File: config.mk
export PLATFORM = ihp-sg13g2
export DESIGN_NAME = stopwatch_controller
export DESIGN_NICKNAME = d
export VERILOG_FILES = /design/src/rtl/stopwatch_pkg.sv /design/src/rtl/stopwatch_btn_sync_edge.sv /design/src/rtl/stopwatch_controller.sv
export SDC_FILE = /design/constraint.sdc
export NUM_CORES = 1
export LEC_CHECK = 0
export BUFFER_PORTS_ARGS = -buffer_cell sg13g2_buf_2
export CAP_MARGIN = 30
export CELL_PAD_IN_SITES_DETAIL_PLACEMENT = 1
export CELL_PAD_IN_SITES_GLOBAL_PLACEMENT = 2
export CORE_AREA = 18 18 154 157
export DETAILED_ROUTE_END_ITERATION = 8
export DIE_AREA = 0 0 172 175
export GPL_ROUTABILITY_DRIVEN = 1
export GPL_TIMING_DRIVEN = 1
export MAX_ROUTING_LAYER = Metal4
export PLACE_DENSITY_LB_ADDON = 0.1
export SETUP_SLACK_MARGIN = 0.2
export SLEW_MARGIN = 20
export SYNTH_ARGS = -nofsm -noshare
export SYNTH_HDL_FRONTEND = slang
export SYNTH_HIERARCHICAL = 1
export SYNTH_SLANG_ARGS = --single-unit
export TNS_END_PERCENT = 5
File: constraint.sdc
create_clock -name clk -period 2.4 [get_ports clk]
set_clock_uncertainty 0.15 [all_clocks]
set_input_delay 0.48 -clock clk [delete_from_list [all_inputs] [get_ports clk]]
set_output_delay 0.48 -clock clk [all_outputs]
set_load 0.02 [all_outputs]
File: src/rtl/stopwatch_pkg.sv
// Shared definitions for the stopwatch controller: state codes, counter
// limits, display widths (matching the SevenSegEncoder inputs) and the
// time-increment helper used by the live counters.
package stopwatch_pkg;

   // Display field widths shared with SevenSegEncoder
   localparam int MINS_W = 7;
   localparam int SECS_W = 6;
   localparam int DECS_W = 7;

   // FSM state encoding
   localparam logic [1:0] ST_IDLE    = 2'd0;
   localparam logic [1:0] ST_RUNNING = 2'd1;
   localparam logic [1:0] ST_LAP     = 2'd2;
   localparam logic [1:0] ST_PAUSED  = 2'd3;

   // Roll-over points of the hundredths and seconds fields
   localparam logic [DECS_W-1:0] DECS_MAX = 7'd99;
   localparam logic [SECS_W-1:0] SECS_MAX = 6'd59;

   typedef struct packed {
      logic [MINS_W-1:0] mins;
      logic [SECS_W-1:0] secs;
      logic [DECS_W-1:0] decs;
   } sw_time_t;

   // Advance a time value by one hundredth with decs->secs->mins carries.
   // Saturation is handled by the caller, which never calls this at the limit.
   function automatic sw_time_t time_inc(input sw_time_t t);
      sw_time_t r;
      r = t;
      if (t.decs == DECS_MAX) begin
         r.decs = '0;
         if (t.secs == SECS_MAX) begin
            r.secs = '0;
            r.mins = t.mins + 7'd1;
         end else begin
            r.secs = t.secs + 6'd1;
         end
      end else begin
         r.decs = t.decs + 7'd1;
      end
      return r;
   endfunction

endpackage

File: src/rtl/stopwatch_btn_sync_edge.sv
// Push-button conditioning: 2-FF synchroniser followed by a rising-edge
// detector. A held button produces exactly one single-cycle pulse; the
// pulse is visible combinationally after the second sync edge so the
// consuming FSM reacts on the third clock edge after the input rises.
module btn_sync_edge (
   input  logic clk,
   input  logic rst,
   input  logic btn,
   output logic pulse
);

   logic sync_1;
   logic sync_2;
   logic sync_prev;

   // Synchroniser chain plus one delayed copy for edge detection
   always_ff @(posedge clk or posedge rst) begin
      if (rst) begin
         sync_1    <= 1'b0;
         sync_2    <= 1'b0;
         sync_prev <= 1'b0;
      end else begin
         sync_1    <= btn;
         sync_2    <= sync_1;
         sync_prev <= sync_2;
      end
   end

   assign pulse = sync_2 & ~sync_prev;

endmodule

File: src/rtl/stopwatch_controller.sv
// Stopwatch time base: button conditioning, FSM (IDLE/RUNNING/LAP/PAUSED),
// 1/100 s prescaler, saturating mins/secs/hundredths counters, lap freeze
// registers and the registered display mux feeding SevenSegEncoder.
// Button events are single-cycle pulses; when both arrive in the same
// cycle, start/stop wins and lap/reset is discarded.
module stopwatch_controller
   import stopwatch_pkg::*;
#(
   parameter int TICK_DIV = 500000,
   parameter int MAX_MINS = 99
) (
   input  logic              clk,
   input  logic              reset,
   input  logic              btn_start_stop,
   input  logic              btn_lap_reset,
   output logic [MINS_W-1:0] stopwatch_unit_mins,
   output logic [SECS_W-1:0] stopwatch_unit_secs,
   output logic [DECS_W-1:0] stopwatch_unit_decs,
   output logic              running,
   output logic              lap_active,
   output logic              overflow,
   output logic [1:0]        state_dbg
);

   // Prescaler is at least one bit wide so TICK_DIV=1 stays legal
   localparam int PW = (TICK_DIV > 1) ? $clog2(TICK_DIV) : 1;
   localparam logic [PW-1:0] PRESC_LAST = PW'(TICK_DIV - 1);

   logic          ss_ev;
   logic          lr_ev;
   logic          lr_act;
   logic [1:0]    state;
   logic [1:0]    state_nxt;
   logic          clear;
   logic          latch;
   logic          counting;
   logic          tick;
   logic          sat;
   logic [PW-1:0] presc;
   sw_time_t      live;
   sw_time_t      lap;
   sw_time_t      disp;

   btn_sync_edge u_sync_ss (
      .clk   (clk),
      .rst   (reset),
      .btn   (btn_start_stop),
      .pulse (ss_ev)
   );

   btn_sync_edge u_sync_lr (
      .clk   (clk),
      .rst   (reset),
      .btn   (btn_lap_reset),
      .pulse (lr_ev)
   );

   // start/stop has priority over a simultaneous lap/reset
   assign lr_act   = lr_ev & ~ss_ev;
   assign counting = (state == ST_RUNNING) || (state == ST_LAP);
   assign tick     = counting && (presc == PRESC_LAST);
   assign sat      = (live.mins == MINS_W'(MAX_MINS)) &&
                     (live.secs == SECS_MAX) &&
                     (live.decs == DECS_MAX);

   // Next-state decode plus the clear and lap-latch strobes
   always_comb begin
      state_nxt = state;
      clear     = 1'b0;
      latch     = 1'b0;
      case (state)
         ST_IDLE: begin
            if (ss_ev) state_nxt = ST_RUNNING;
         end
         ST_RUNNING: begin
            if (ss_ev) begin
               state_nxt = ST_PAUSED;
            end else if (lr_act) begin
               state_nxt = ST_LAP;
               latch     = 1'b1;
            end
         end
         ST_LAP: begin
            if (ss_ev)       state_nxt = ST_PAUSED;
            else if (lr_act) state_nxt = ST_RUNNING;
         end
         ST_PAUSED: begin
            if (ss_ev) begin
               state_nxt = ST_RUNNING;
            end else if (lr_act) begin
               state_nxt = ST_IDLE;
               clear     = 1'b1;
            end
         end
         default: state_nxt = ST_IDLE;
      endcase
   end

   // State register
   always_ff @(posedge clk or posedge reset) begin
      if (reset) state <= ST_IDLE;
      else       state <= state_nxt;
   end

   // Prescaler: advances only while counting, holds while paused
   always_ff @(posedge clk or posedge reset) begin
      if (reset)         presc <= '0;
      else if (clear)    presc <= '0;
      else if (tick)     presc <= '0;
      else if (counting) presc <= presc + 1'b1;
   end

   // Live counters, saturating at MAX_MINS:59.99
   always_ff @(posedge clk or posedge reset) begin
      if (reset)             live <= '0;
      else if (clear)        live <= '0;
      else if (tick && !sat) live <= time_inc(live);
   end

   // Sticky overflow: a tick arriving at saturation
   always_ff @(posedge clk or posedge reset) begin
      if (reset)            overflow <= 1'b0;
      else if (clear)       overflow <= 1'b0;
      else if (tick && sat) overflow <= 1'b1;
   end

   // Lap registers capture the pre-tick live value on entry to LAP
   always_ff @(posedge clk or posedge reset) begin
      if (reset)      lap <= '0;
      else if (latch) lap <= live;
   end

   // Registered display mux: frozen lap value in LAP, live otherwise
   always_ff @(posedge clk or posedge reset) begin
      if (reset)                 disp <= '0;
      else if (state == ST_LAP)  disp <= lap;
      else                       disp <= live;
   end

   assign stopwatch_unit_mins = disp.mins;
   assign stopwatch_unit_secs = disp.secs;
   assign stopwatch_unit_decs = disp.decs;
   assign running             = counting;
   assign lap_active          = (state == ST_LAP);
   assign state_dbg           = state;

endmodule

Word-level counts from Yosys, hierarchy flattened --
Cells that the tools add are included.
Word-level totals: register bits after elaboration 88, input bits 4, output and inout port bits 25, word-level logic and storage cells 79
Cells by class: add/sub/neg operators 4, eq/ne operators 11, mux-type cells 24, bitwise logic cells 6, reductions and logical operators 16
Operator list (count):
- $mux W20 | 3
- $mux W19 | 3
- $add A19 B1 Y19 const B | 1
- $eq A19 B19 Y1 const B | 1
- $add A7 B1 Y7 const B | 2
- $eq A7 B7 Y1 const B | 2
- $mux W2 | 7
- $mux W7 | 2
- $mux W13 | 1
- $pmux W2 S4 | 1
- $reduce_bool A2 Y1 | 4
- $add A6 B1 Y6 const B | 1
- $eq A6 B6 Y1 const B | 1
- $mux W1 | 6
- $mux W6 | 1
- $ne A3 B3 Y1 const B | 2
- $logic_and A1 B1 Y1 | 5
- $eq A2 B2 Y1 const B | 2
- $reduce_and A4 Y1 | 1
- $and A1 B1 Y1 | 3
- $ne A3 B1 Y1 const B | 1
- $not A1 Y1 | 3
- $reduce_and A3 Y1 | 1
- $reduce_bool A3 Y1 | 1
- 6 further kinds | 6

Depth between registers and ports, before layout --
Gate-level depths: netlist of run 1.
depth in word-level cells 9, gate-level depth with buffers 8, depth with buffers taken out 6

Hierarchy --
The synthesis of run 1 kept the hierarchy.
By module, submodules not included:
- stopwatch_controller | instances 1, cells an instance 380, area each 7259.3 um^2
- btn_sync_edge | instances 2, cells an instance 5, area each 165.1 um^2

Least setup slack after synthesis of run 1 --
No wires, ideal clock.
kind reg2reg, start reg state[1], in the netlist state_dbg[1], end reg live[14] in the netlist's numbering, setup time 0.122 ns, data arrival time 1.199 ns, required time 2.128 ns, setup slack 0.930 ns, stages on the path, launching flop included 9, buffers on the path 3, cells stage by stage dfrbpq_1 buf_4 xnor2_1 nor2_2 nand4_1 buf_4 buf_4 nor3_2 mux2_1
Between the ends: word-level cells in the longest chain between the ends 6, elaborated cells between the ends (all ways) 12, those cells by class eq/ne (3); mux (2); reduce/logical (7)
Ends and longest elaborated chain:
- start, declared | RTL line stopwatch_controller.sv:32 | logic [1:0] state;
- start signal, assigned | RTL line stopwatch_controller.sv:102 | else state <= state_nxt;
- $eq A2 B1 Y1 / $eq A2 B2 Y1 (equally long branches) | RTL line stopwatch_controller.sv:60 | assign counting = (state == ST_RUNNING) || (state == ST_LAP);
- $logic_or A1 B1 Y1 | RTL line stopwatch_controller.sv:60
- $logic_and A1 B1 Y1 | RTL line stopwatch_controller.sv:61 | assign tick = counting && (presc == PRESC_LAST);
- $logic_and A1 B1 Y1 | RTL line stopwatch_controller.sv:117 | else if (tick && !sat) live <= time_inc(live);
- $reduce_bool A2 Y1 (no line)
- $reduce_and A3 Y1 (no line)
- end signal, assigned | RTL line stopwatch_controller.sv:117
- end, declared | RTL line stopwatch_controller.sv:40 | sw_time_t live;
Several ways; a longest one is shown, not always the timed one. A chain may end at the register's enable or synchronous reset.

Worst setup path after layout of run 1 --
start reg presc[0], end reg live[15] in the netlist's numbering
Between the ends: word-level cells in the longest chain between the ends 5
Ends and longest elaborated chain:
- start, declared | RTL line stopwatch_controller.sv:39 | logic [PW-1:0] presc;
- start signal, assigned | RTL line stopwatch_controller.sv:110 | else if (counting) presc <= presc + 1'b1;
- $eq A19 B19 Y1 | RTL line stopwatch_controller.sv:61
- $logic_and A1 B1 Y1 | RTL line stopwatch_controller.sv:61
- $logic_and A1 B1 Y1 | RTL line stopwatch_controller.sv:117
- $reduce_bool A2 Y1 (no line)
- $reduce_and A3 Y1 (no line)
No other way between the ends.

==> results of run 1 <==
==> registers in the layout, summed over array words and instances (netlist names) <==
register             flops
lap                     20
live                    20
overflow                 1
presc                   19
state_dbg                2
stopwatch_unit_decs      7
stopwatch_unit_mins      7
stopwatch_unit_secs      6
u_sync_lr/sync_1         1
u_sync_lr/sync_2         1
u_sync_lr/sync_prev      1
u_sync_ss/sync_1         1
u_sync_ss/sync_2         1
u_sync_ss/sync_prev      1
==> power breakdown <==
group          internal [mW]  total, mW  switching (mW)
logic                  0.128      0.356           0.228
registers               2.05       2.08          0.0343
clock network          0.514      0.887           0.373
total                   2.69       3.32           0.635
==> cell type report <==
cell class                 count  share of cell area
multi-input combinational    268               0.359
inverter                      15             0.00993
clock inverter                 8             0.00518
sequential                    88               0.513
clock buffer                  17              0.0466
timing repair buffer          69              0.0665
==> worst register-to-register path, stage delays in order, from the launching register on <==
cell	delay, ns
dfrbpq_1	0.25
and3_1	0.20
and3_1	0.19
nand4_1	0.25
buf_2	0.19
buf_2	0.13
nor3_1	0.16
mux2_1	0.20
==> cells in the mapped netlist, types with 7 or more instances <==
| library cell | n |
|---|---|
| a21oi_1 | 17 |
| and2_1 | 11 |
| buf_1 | 12 |
| dfrbpq_1 | 88 |
| inv_1 | 15 |
| mux2_1 | 47 |
| nand2_1 | 29 |
| nand3_1 | 17 |
| nand3b_1 | 8 |
| nand4_1 | 15 |
| nor2_1 | 21 |
| nor3_1 | 7 |
| o21ai_1 | 38 |
| or3_1 | 8 |
==> cells by family after synthesis <==
group,after synthesis
flops,88
simple gates,157
buf+inv,34
compound gates,61
mux,47
xor+xnor,3
==> stage by stage <==
stage	utilization	std cells	worst slack [ns]	cell area, um2	hold WS, ns
floorplan	-	390	0.848	7590	0.0336
global placement	0.433	440	0.671	7970	0.0349
detailed placement	0.433	440	0.584	7970	0.0383
CTS	0.456	465	0.574	8410	0.0483
global route	0.456	465	0.436	8410	0.0189
finish	0.456	465	0.580	8410	0.0469
==> worst max-delay path by stage <==
stage                                 endpoint                  start  depth (start not counted)  slack (ns)
after global placement    live[15]$_DFFE_PP0P_  presc[11]$_DFFE_PP0P_                          7        0.67
after floorplan             lap[0]$_DFFE_PP0P_                  reset                          1        0.85
final                     live[15]$_DFFE_PP0P_   presc[0]$_DFFE_PP0P_                          7        0.58
after global routing      live[11]$_DFFE_PP0P_    live[0]$_DFFE_PP0P_                          5        0.44
after detailed placement  live[15]$_DFFE_PP0P_   presc[0]$_DFFE_PP0P_                          7        0.58
after CTS                 live[15]$_DFFE_PP0P_   presc[0]$_DFFE_PP0P_                          7        0.57
==> per-layer routing <==
metal | vias to the layer above | GRT usage
Metal1 | 1604 | -
Metal2 | 1428 | 0.167
Metal3 | 12 | 0.0964
Metal4 | 0 | 0
Metal5 | - | -
==> flow_metrics.tcl, run 1 <==
set metrics [dict create \
    cp_num_buf_inv 2 \
    cts_buffers 17 \
    ir_drop_v 0.00255 \
    dr.pass1.iters 5 \
    antenna_found_initial 0 \
    drt-metal2-wl_um 7520 \
    ys_seq_area_frac 0.568 \
    syn_area_um2 7590 \
    clkLatencyLatePin_ns 0.35 \
    taps 0 \
    power.density_nw_per_um2 395 \
    drv_fanout 1 \
    hold_viol 0 \
    cp-start-kind "flop" \
    wl_metal4_um 44 \
    ys_ff_latch 88 \
    synth_comb_area_leader "simple AND/OR/NAND/NOR gates" \
    syn-num-nets 394 \
    wl_um 13300 \
    ant_nets 0 \
    numClockSinks 88 \
    worstPathMaxFanout 8 \
    cts_buffer_depth 2 \
    violations "fanout limit" \
    cts_setup_buffers 0 \
    crit_slowest_cell "dfrbpq_1" \
    drive_gt1_frac 0.129 \
    worst_pin_slew_ns 0.503 \
    area_delta_synth_final_pct 10.8 \
    h-tree-depth 4 \
    synth_compound_area_frac 0.0748 \
    worstSetupPathType "reg2reg" \
    synth_mux_area_frac 0.112 \
    die_x_um 172 \
    synth_area_leaders "dfrbpq_1 57%, mux2_1 11%, o21ai_1 4.5%" \
    grt_max_degree 17 \
    rows 36 \
    multiInputGateArea_um2 3020 \
    dr_wl_metal3_um 5750 \
    synth_cell_type_count 32 \
    timing.rr.end "live[15]$_DFFE_PP0P_" \
    yosysTopAreaCellShare 0.568 \
    max_slew_margin 0.799 \
    start_util 0.412 \
    synth_cells 390 \
    postCtsHoldBufs 0 \
    layout_common_cells "88 x dfrbpq_1, 47 x mux2_1, 38 x o21ai_1" \
    ys_warn_count 5 \
    hold_end "u_sync_lr/sync_2$_DFF_PP0_" \
    ff2ff_path_depth 7 \
    synthFlopType "dfrbpq_1" \
    final_common_cell "dfrbpq_1" \
    setup-violations-final 0 \
    vias 3044 \
    fin_nets 463 \
    cap_viol_max_count 0 \
    ios 29 \
    rsz0062_at_grt "false" \
    tritoncts "built" \
    top_layer "Metal4" \
    coreArea_um2 18400 \
    path_cells "and3_1 -> and3_1 -> nand4_1 -> buf_2 -> buf_2 -> nor3_1 -> mux2_1" \
    fin_crit_sh 0.758 \
    p_total_mw 3.32 \
    routedWlPerCell_um 28.6 \
    dieArea_um2 30100 \
    rr_startpoint "presc[0]$_DFFE_PP0P_" \
    synth_area_leader_cell "dfrbpq_1" \
    yosys.area_share.simple 0.205 \
    synth_xor_xnor_area_share 0.00574 \
    drc 0 \
    grt_remaining_overflow 0 \
    syn_area_per_cell_um2 19.5 \
    globalplace.congestion 0.557 \
    seq_area_um2 4310 \
    hold_depth 0 \
    grt_pass1_wl_um 21900 \
    cp-end-kind "flop" \
    rrSetupSlack_ns 0.58 \
    grt_usage 0.0885 \
    finalMaxSlewViolations 0 \
    crit_family "simple AND/OR/NAND/NOR gates" \
    hold_start "u_sync_lr/sync_1$_DFF_PP0_" \
    status "finished with violations" \
    required_ns 2.48 \
    max_clock_freq_mhz 549 \
    cts_resized 0 \
    hold_class "reg2reg" \
    period_needed_ns 1.82 \
    nFillCells 1205 \
    p_leak_nw 630 \
    drt_iter0_drc 145 \
    arrival_ns 1.90 \
    die_h_um 175 \
    vias_per_cell 6.55 \
    grt_pass1_vias 3349 \
    slowest_delay_ns 0.25 \
    io_buffers 28 \
    fin_tns_setup_ns 0 \
    clk_pin_slew_worst_paths_ns 0.04 \
    dp.final_hpwl_um 9890 \
    cts_root_buf "buf_4" \
    n_antenna_cell 0 \
]
Power figures use the tool's default switching activity.
==> run 2: changes to the inputs <==
clock period = 1.8 ns   (was 2.4 ns; I/O delays follow)
==> run 2 against run 1 <==
The flow still finishes with violations (fanout limit). Largest cell class unchanged. Sequential share of layout area down 1.8 points. Clock power grew 35%. Critical path type unchanged. Die area unchanged.
==> flow_metrics.tcl, run 2 (same netlist as run 1, synthesis figures left out) <==
set metrics [dict create \
    max_slew_margin 0.871 \
    drv_fanout 1 \
    rows 36 \
    finalMaxSlewViolations 0 \
    vias_per_cell 6.39 \
    drt_iter0_drc 151 \
    cap_viol_max_count 0 \
    drive_gt1_frac 0.163 \
    grt_pass1_vias 3344 \
    cp-end-kind "flop" \
    grt_pass1_wl_um 22500 \
    clk_pin_slew_worst_paths_ns 0.04 \
    fin_nets 490 \
    final_common_cell "dfrbpq_1" \
    cp-start-kind "flop" \
    status "finished with violations" \
    ff2ff_path_depth 7 \
    dieArea_um2 30100 \
    holdWs_ns 0.0461 \
    hold_viol 0 \
    slowest_delay_ns 0.22 \
    grt_remaining_overflow 0 \
    arrival_ns 1.61 \
    ant_nets 0 \
    rr_startpoint "presc[0]$_DFFE_PP0P_" \
    dp.final_hpwl_um 10200 \
    globalplace.congestion 0.555 \
    numClockSinks 88 \
    path_cells "and3_2 -> and3_2 -> nand4_1 -> buf_4 -> buf_1 -> nor3_2 -> mux2_1" \
    rsz0062_at_grt "true" \
    cts_root_buf "buf_4" \
    grt_max_degree 17 \
    die_x_um 172 \
    crit_end "live[18]$_DFFE_PP0P_" \
    clkLatencyLatePin_ns 0.34 \
    worst_pin_slew_ns 0.323 \
    grt_usage 0.0910 \
    p_leak_nw 607 \
    start_util 0.412 \
    drc 0 \
    timing.rr.end "live[18]$_DFFE_PP0P_" \
    required_ns 1.87 \
    setup-violations-final 0 \
    max_clock_freq_mhz 652 \
    io_buffers 28 \
    wl_um 13900 \
    taps 0 \
    antenna_found_initial 0 \
    routedWlPerCell_um 28.3 \
    tritoncts "built" \
    power.density_nw_per_um2 516 \
    coreArea_um2 18400 \
    fin_crit_sh 0.852 \
    area_delta_synth_final_pct 14.9 \
    ir_drop_v 0.00238 \
    reg.largest.list "lap: 20 flops, live: 20 flops, presc: 19 flops" \
    period_needed_ns 1.53 \
    crit_slowest_cell "dfrbpq_2" \
    vias 3143 \
    layout_common_cells "85 x dfrbpq_1, 51 x buf_1, 47 x mux2_1" \
    violations "fanout limit" \
    n_antenna_cell 0 \
    dr.pass1.iters 4 \
    die_h_um 175 \
    cts_buffers 17 \
    cts_buffer_depth 2 \
    ios 29 \
    fin_tns_setup_ns 0 \
    h-tree-depth 4 \
    worstPathMaxFanout 8 \
    startpoint "presc[0]$_DFFE_PP0P_" \
    hold_class "reg2reg" \
    worstSetupPathType "reg2reg" \
    rrSetupSlack_ns 0.27 \
    cpMostUsedCell "and3_2" \
]
run 2: how the worst min path moves through the flow:
stage	start	end	slack, ns	depth (start not counted)
after floorplan	u_sync_lr/sync_1$_DFF_PP0_	u_sync_lr/sync_2$_DFF_PP0_	0.03	0
after global placement	u_sync_ss/sync_1$_DFF_PP0_	u_sync_ss/sync_2$_DFF_PP0_	0.04	0
after detailed placement	u_sync_ss/sync_1$_DFF_PP0_	u_sync_ss/sync_2$_DFF_PP0_	0.04	0
after CTS	u_sync_ss/sync_1$_DFF_PP0_	u_sync_ss/sync_2$_DFF_PP0_	0.05	0
after global routing	u_sync_ss/sync_1$_DFF_PP0_	u_sync_ss/sync_2$_DFF_PP0_	0.05	0
final	u_sync_ss/sync_1$_DFF_PP0_	u_sync_ss/sync_2$_DFF_PP0_	0.05	0
run 2: metrics by stage:
stage | total power [mW] | worst slack, ns | cells | utilization | area [um2]
final | 4.50 | 0.267 | 492 | 0.473 | 8720
after global routing | 4.69 | 0.152 | 492 | 0.473 | 8720
after CTS | 4.52 | 0.159 | 481 | 0.467 | 8590
after detailed placement | 3.31 | 0.141 | 453 | 0.440 | 8110
after global placement | 3.30 | 0.176 | 453 | 0.440 | 8110
after floorplan | 3.13 | 0.330 | 390 | - | 7590
run 2: area by class of cell:
| class | count | area [um2] |
|---|---|---|
| multi-input combinational | 268 | 3040 |
| inverter | 15 | 85.3 |
| clock inverter | 8 | 43.5 |
| timing repair buffer | 96 | 838 |
| clock buffer | 17 | 392 |
| sequential | 88 | 4320 |
| fill | 1225 | 9700 |
run 2: timing repair:
item / CTS / global route
resized for setup: 2 / 10
pin swaps: 1 / 3
hold buffers: 2 / 0
endpoints found under the setup margin: 11 / 25
endpoints found under the hold margin: 2 / 0
setup buffers: 1 / 11
run 2: critical path, delay by kind of cell (launching register included):
family,cells,cell delay [ns]
and+or+nand+nor,4,0.63
muxes,1,0.18
buffers and inverters,2,0.25
DFF,1,0.22
run 2: report_power, final:
group,internal (mW),switching [mW],total [mW]
clock,0.684,0.511,1.20
sequential,2.74,0.0493,2.78
combinational,0.202,0.318,0.520
run 2: routing by layer:
metal / routed length, um / GRT usage
Metal2: 8100 / 0.172
Metal3: 5720 / 0.0989
Metal4: 103 / 0
Metal5: 0 / -
==> run 3: changes to the inputs <==
REMOVE_ABC_BUFFERS = 1   (was default)
==> run 3 against run 2 <==
The flow still finishes with violations (fanout limit). Final cell count rose by 1.4%. Fmax fell by 0.46%. Core utilization rose by 0.25 points. First-iteration DRC count fell by 15%. Power rose by 1.4%. Die area did not move. Setup slack got worse by 0.0071 ns. Sequential cell count did not move. Non-clock buffer count rose by 7. Combinational power rose by 9.0%. Via count rose by 0.83%. Hold slack improved by 0.0013 ns. Critical path type unchanged.
==> flow_metrics.tcl, run 3 (same netlist as run 1, synthesis figures left out) <==
set metrics [dict create \
    cpMostUsedCell "and3_2" \
    ff2ff_path_depth 7 \
    grt_pass1_vias 3430 \
    ios 29 \
    seq_area_um2 4320 \
    taps 0 \
    cts_buffers 17 \
    p_leak_nw 610 \
    arrival_ns 1.61 \
    area_delta_synth_final_pct 15.5 \
    violations "fanout limit" \
    metal2_usage 0.165 \
    grt_use_metal3 0.0998 \
    cap_viol_max_count 0 \
    finalNonFillerCells 499 \
    busiest_layer "Metal2" \
    coreArea_um2 18400 \
    ir_drop_v 0.00432 \
    drive_gt1_frac 0.166 \
    p_total_mw 4.56 \
    io_buffers 28 \
    cts_root_buf "buf_4" \
    numClockSinks 88 \
    finalMaxSlewViolations 0 \
    crit_slowest_cell "dfrbpq_2" \
    drt-metal2-wl_um 7830 \
    grt_use_metal4 0 \
    die_h_um 175 \
    grt_usage 0.0890 \
    multiInputGateArea_um2 3050 \
    die_x_um 172 \
    grt_max_degree 17 \
    hold_viol 0 \
    drc 0 \
    nFillCells 1203 \
    rsz0062_at_grt "false" \
    grt_remaining_overflow 0 \
    n_antenna_cell 0 \
    clk_pin_slew_worst_paths_ns 0.04 \
    cts_buffer_depth 2 \
    antenna_found_initial 0 \
    grt_pass1_wl_um 22400 \
    dr_wl_metal3_um 5930 \
    ant_nets 0 \
    rows 36 \
    reg.largest.list "lap: 20 flops, live: 20 flops, presc: 19 flops" \
    worst_pin_slew_ns 0.319 \
    h-tree-depth 4 \
    status "finished with violations" \
    placed_area_um2 8110 \
    drv_fanout 1 \
    dieArea_um2 30100 \
    dr.pass1.iters 4 \
    dp.cells 457 \
    holdWs_ns 0.0474 \
    path_cells "and3_2 -> and3_2 -> nand4_1 -> buf_4 -> buf_1 -> nor3_1 -> mux2_1" \
    wl_metal4_um 161 \
    required_ns 1.87 \
    wl_um 13900 \
    power.density_nw_per_um2 520 \
    dp.final_hpwl_um 10100 \
    max_clock_freq_mhz 649 \
    tritoncts "built" \
    period_needed_ns 1.54 \
    slowest_delay_ns 0.21 \
    vias_per_cell 6.35 \
    layout_common_cells "83 x dfrbpq_1, 56 x buf_1, 47 x mux2_1" \
    hold_depth 0 \
    hold_class "reg2reg" \
    fin_area_um2 8770 \
    max_slew_margin 0.873 \
    fin_nets 497 \
    routedWlPerCell_um 27.9 \
    vias 3169 \
    setup-violations-final 0 \
    cp-start-kind "flop" \
    start_util 0.412 \
    fin_tns_setup_ns 0 \
    drt_iter0_drc 129 \
    cp-end-kind "flop" \
    clkLatencyLatePin_ns 0.33 \
    final_common_cell "dfrbpq_1" \
    worstPathMaxFanout 7 \
    fin_crit_sh 0.856 \
    globalplace.congestion 0.566 \
    worstSetupPathType "reg2reg" \
]
==> run 3: cell count changes in the layout (fill, tap and decap cells not counted), sizes merged <==
cell  delta
buf      +7
==> run 3: final timing paths <==
path                                            start                               end  slack [ns]
min in group asynchronous                       reset     u_sync_ss/sync_prev$_DFF_PP0_        0.14
max reg2reg                      presc[2]$_DFFE_PP0P_              live[16]$_DFFE_PP0P_        0.26
max                              presc[2]$_DFFE_PP0P_              live[16]$_DFFE_PP0P_        0.26
max in group asynchronous                       reset  stopwatch_unit_decs[5]$_DFF_PP0_        0.82
min                        u_sync_lr/sync_1$_DFF_PP0_        u_sync_lr/sync_2$_DFF_PP0_        0.05
min reg2reg                u_sync_lr/sync_1$_DFF_PP0_        u_sync_lr/sync_2$_DFF_PP0_        0.05
==> run 3: through the flow <==
stage	util	setup WS, ns
after floorplan	-	-0.464
after global placement	0.440	0.150
after detailed placement	0.440	0.0941
after CTS	0.467	0.192
after global routing	0.476	0.193
final	0.476	0.260
==> run 3: area by class of cell <==
| class | instances | area share |
|---|---|---|
| clock buffer | 17 | 0.0447 |
| clock inverter | 8 | 0.00497 |
| inverter | 15 | 0.00931 |
| multi-input combinational | 268 | 0.348 |
| sequential | 88 | 0.493 |
| timing repair buffer | 103 | 0.100 |
==> run 3: critical path, delay by kind of cell, from the launching register on <==
family / cells / cell delay [ns]
simple gates: 4 / 0.63
buf+inv: 2 / 0.25
flops: 1 / 0.21
mux: 1 / 0.18
==> run 3: metal layers <==
layer	vias to the layer above	part of all wire
Metal4	0	0.012
Metal5	-	0
Metal1	1670	-
Metal3	31	0.43
Metal2	1468	0.56
==> run 3: repair_timing <==
| item | in CTS | in global routing |
|---|---|---|
| hold endpoints to repair | 2 | 0 |
| endpoints found under the setup margin | 13 | 14 |
| gates resized for setup | 5 | 12 |
| hold buffers | 2 | 0 |
| pin swaps | 1 | 4 |
| setup buffers | 1 | 14 |
==> run 3: report_power, final <==
group,switching (mW),internal (mW),total [mW]
clock network,0.526,0.683,1.21
logic,0.339,0.228,0.567
registers,0.0471,2.74,2.78
total,0.911,3.65,4.56
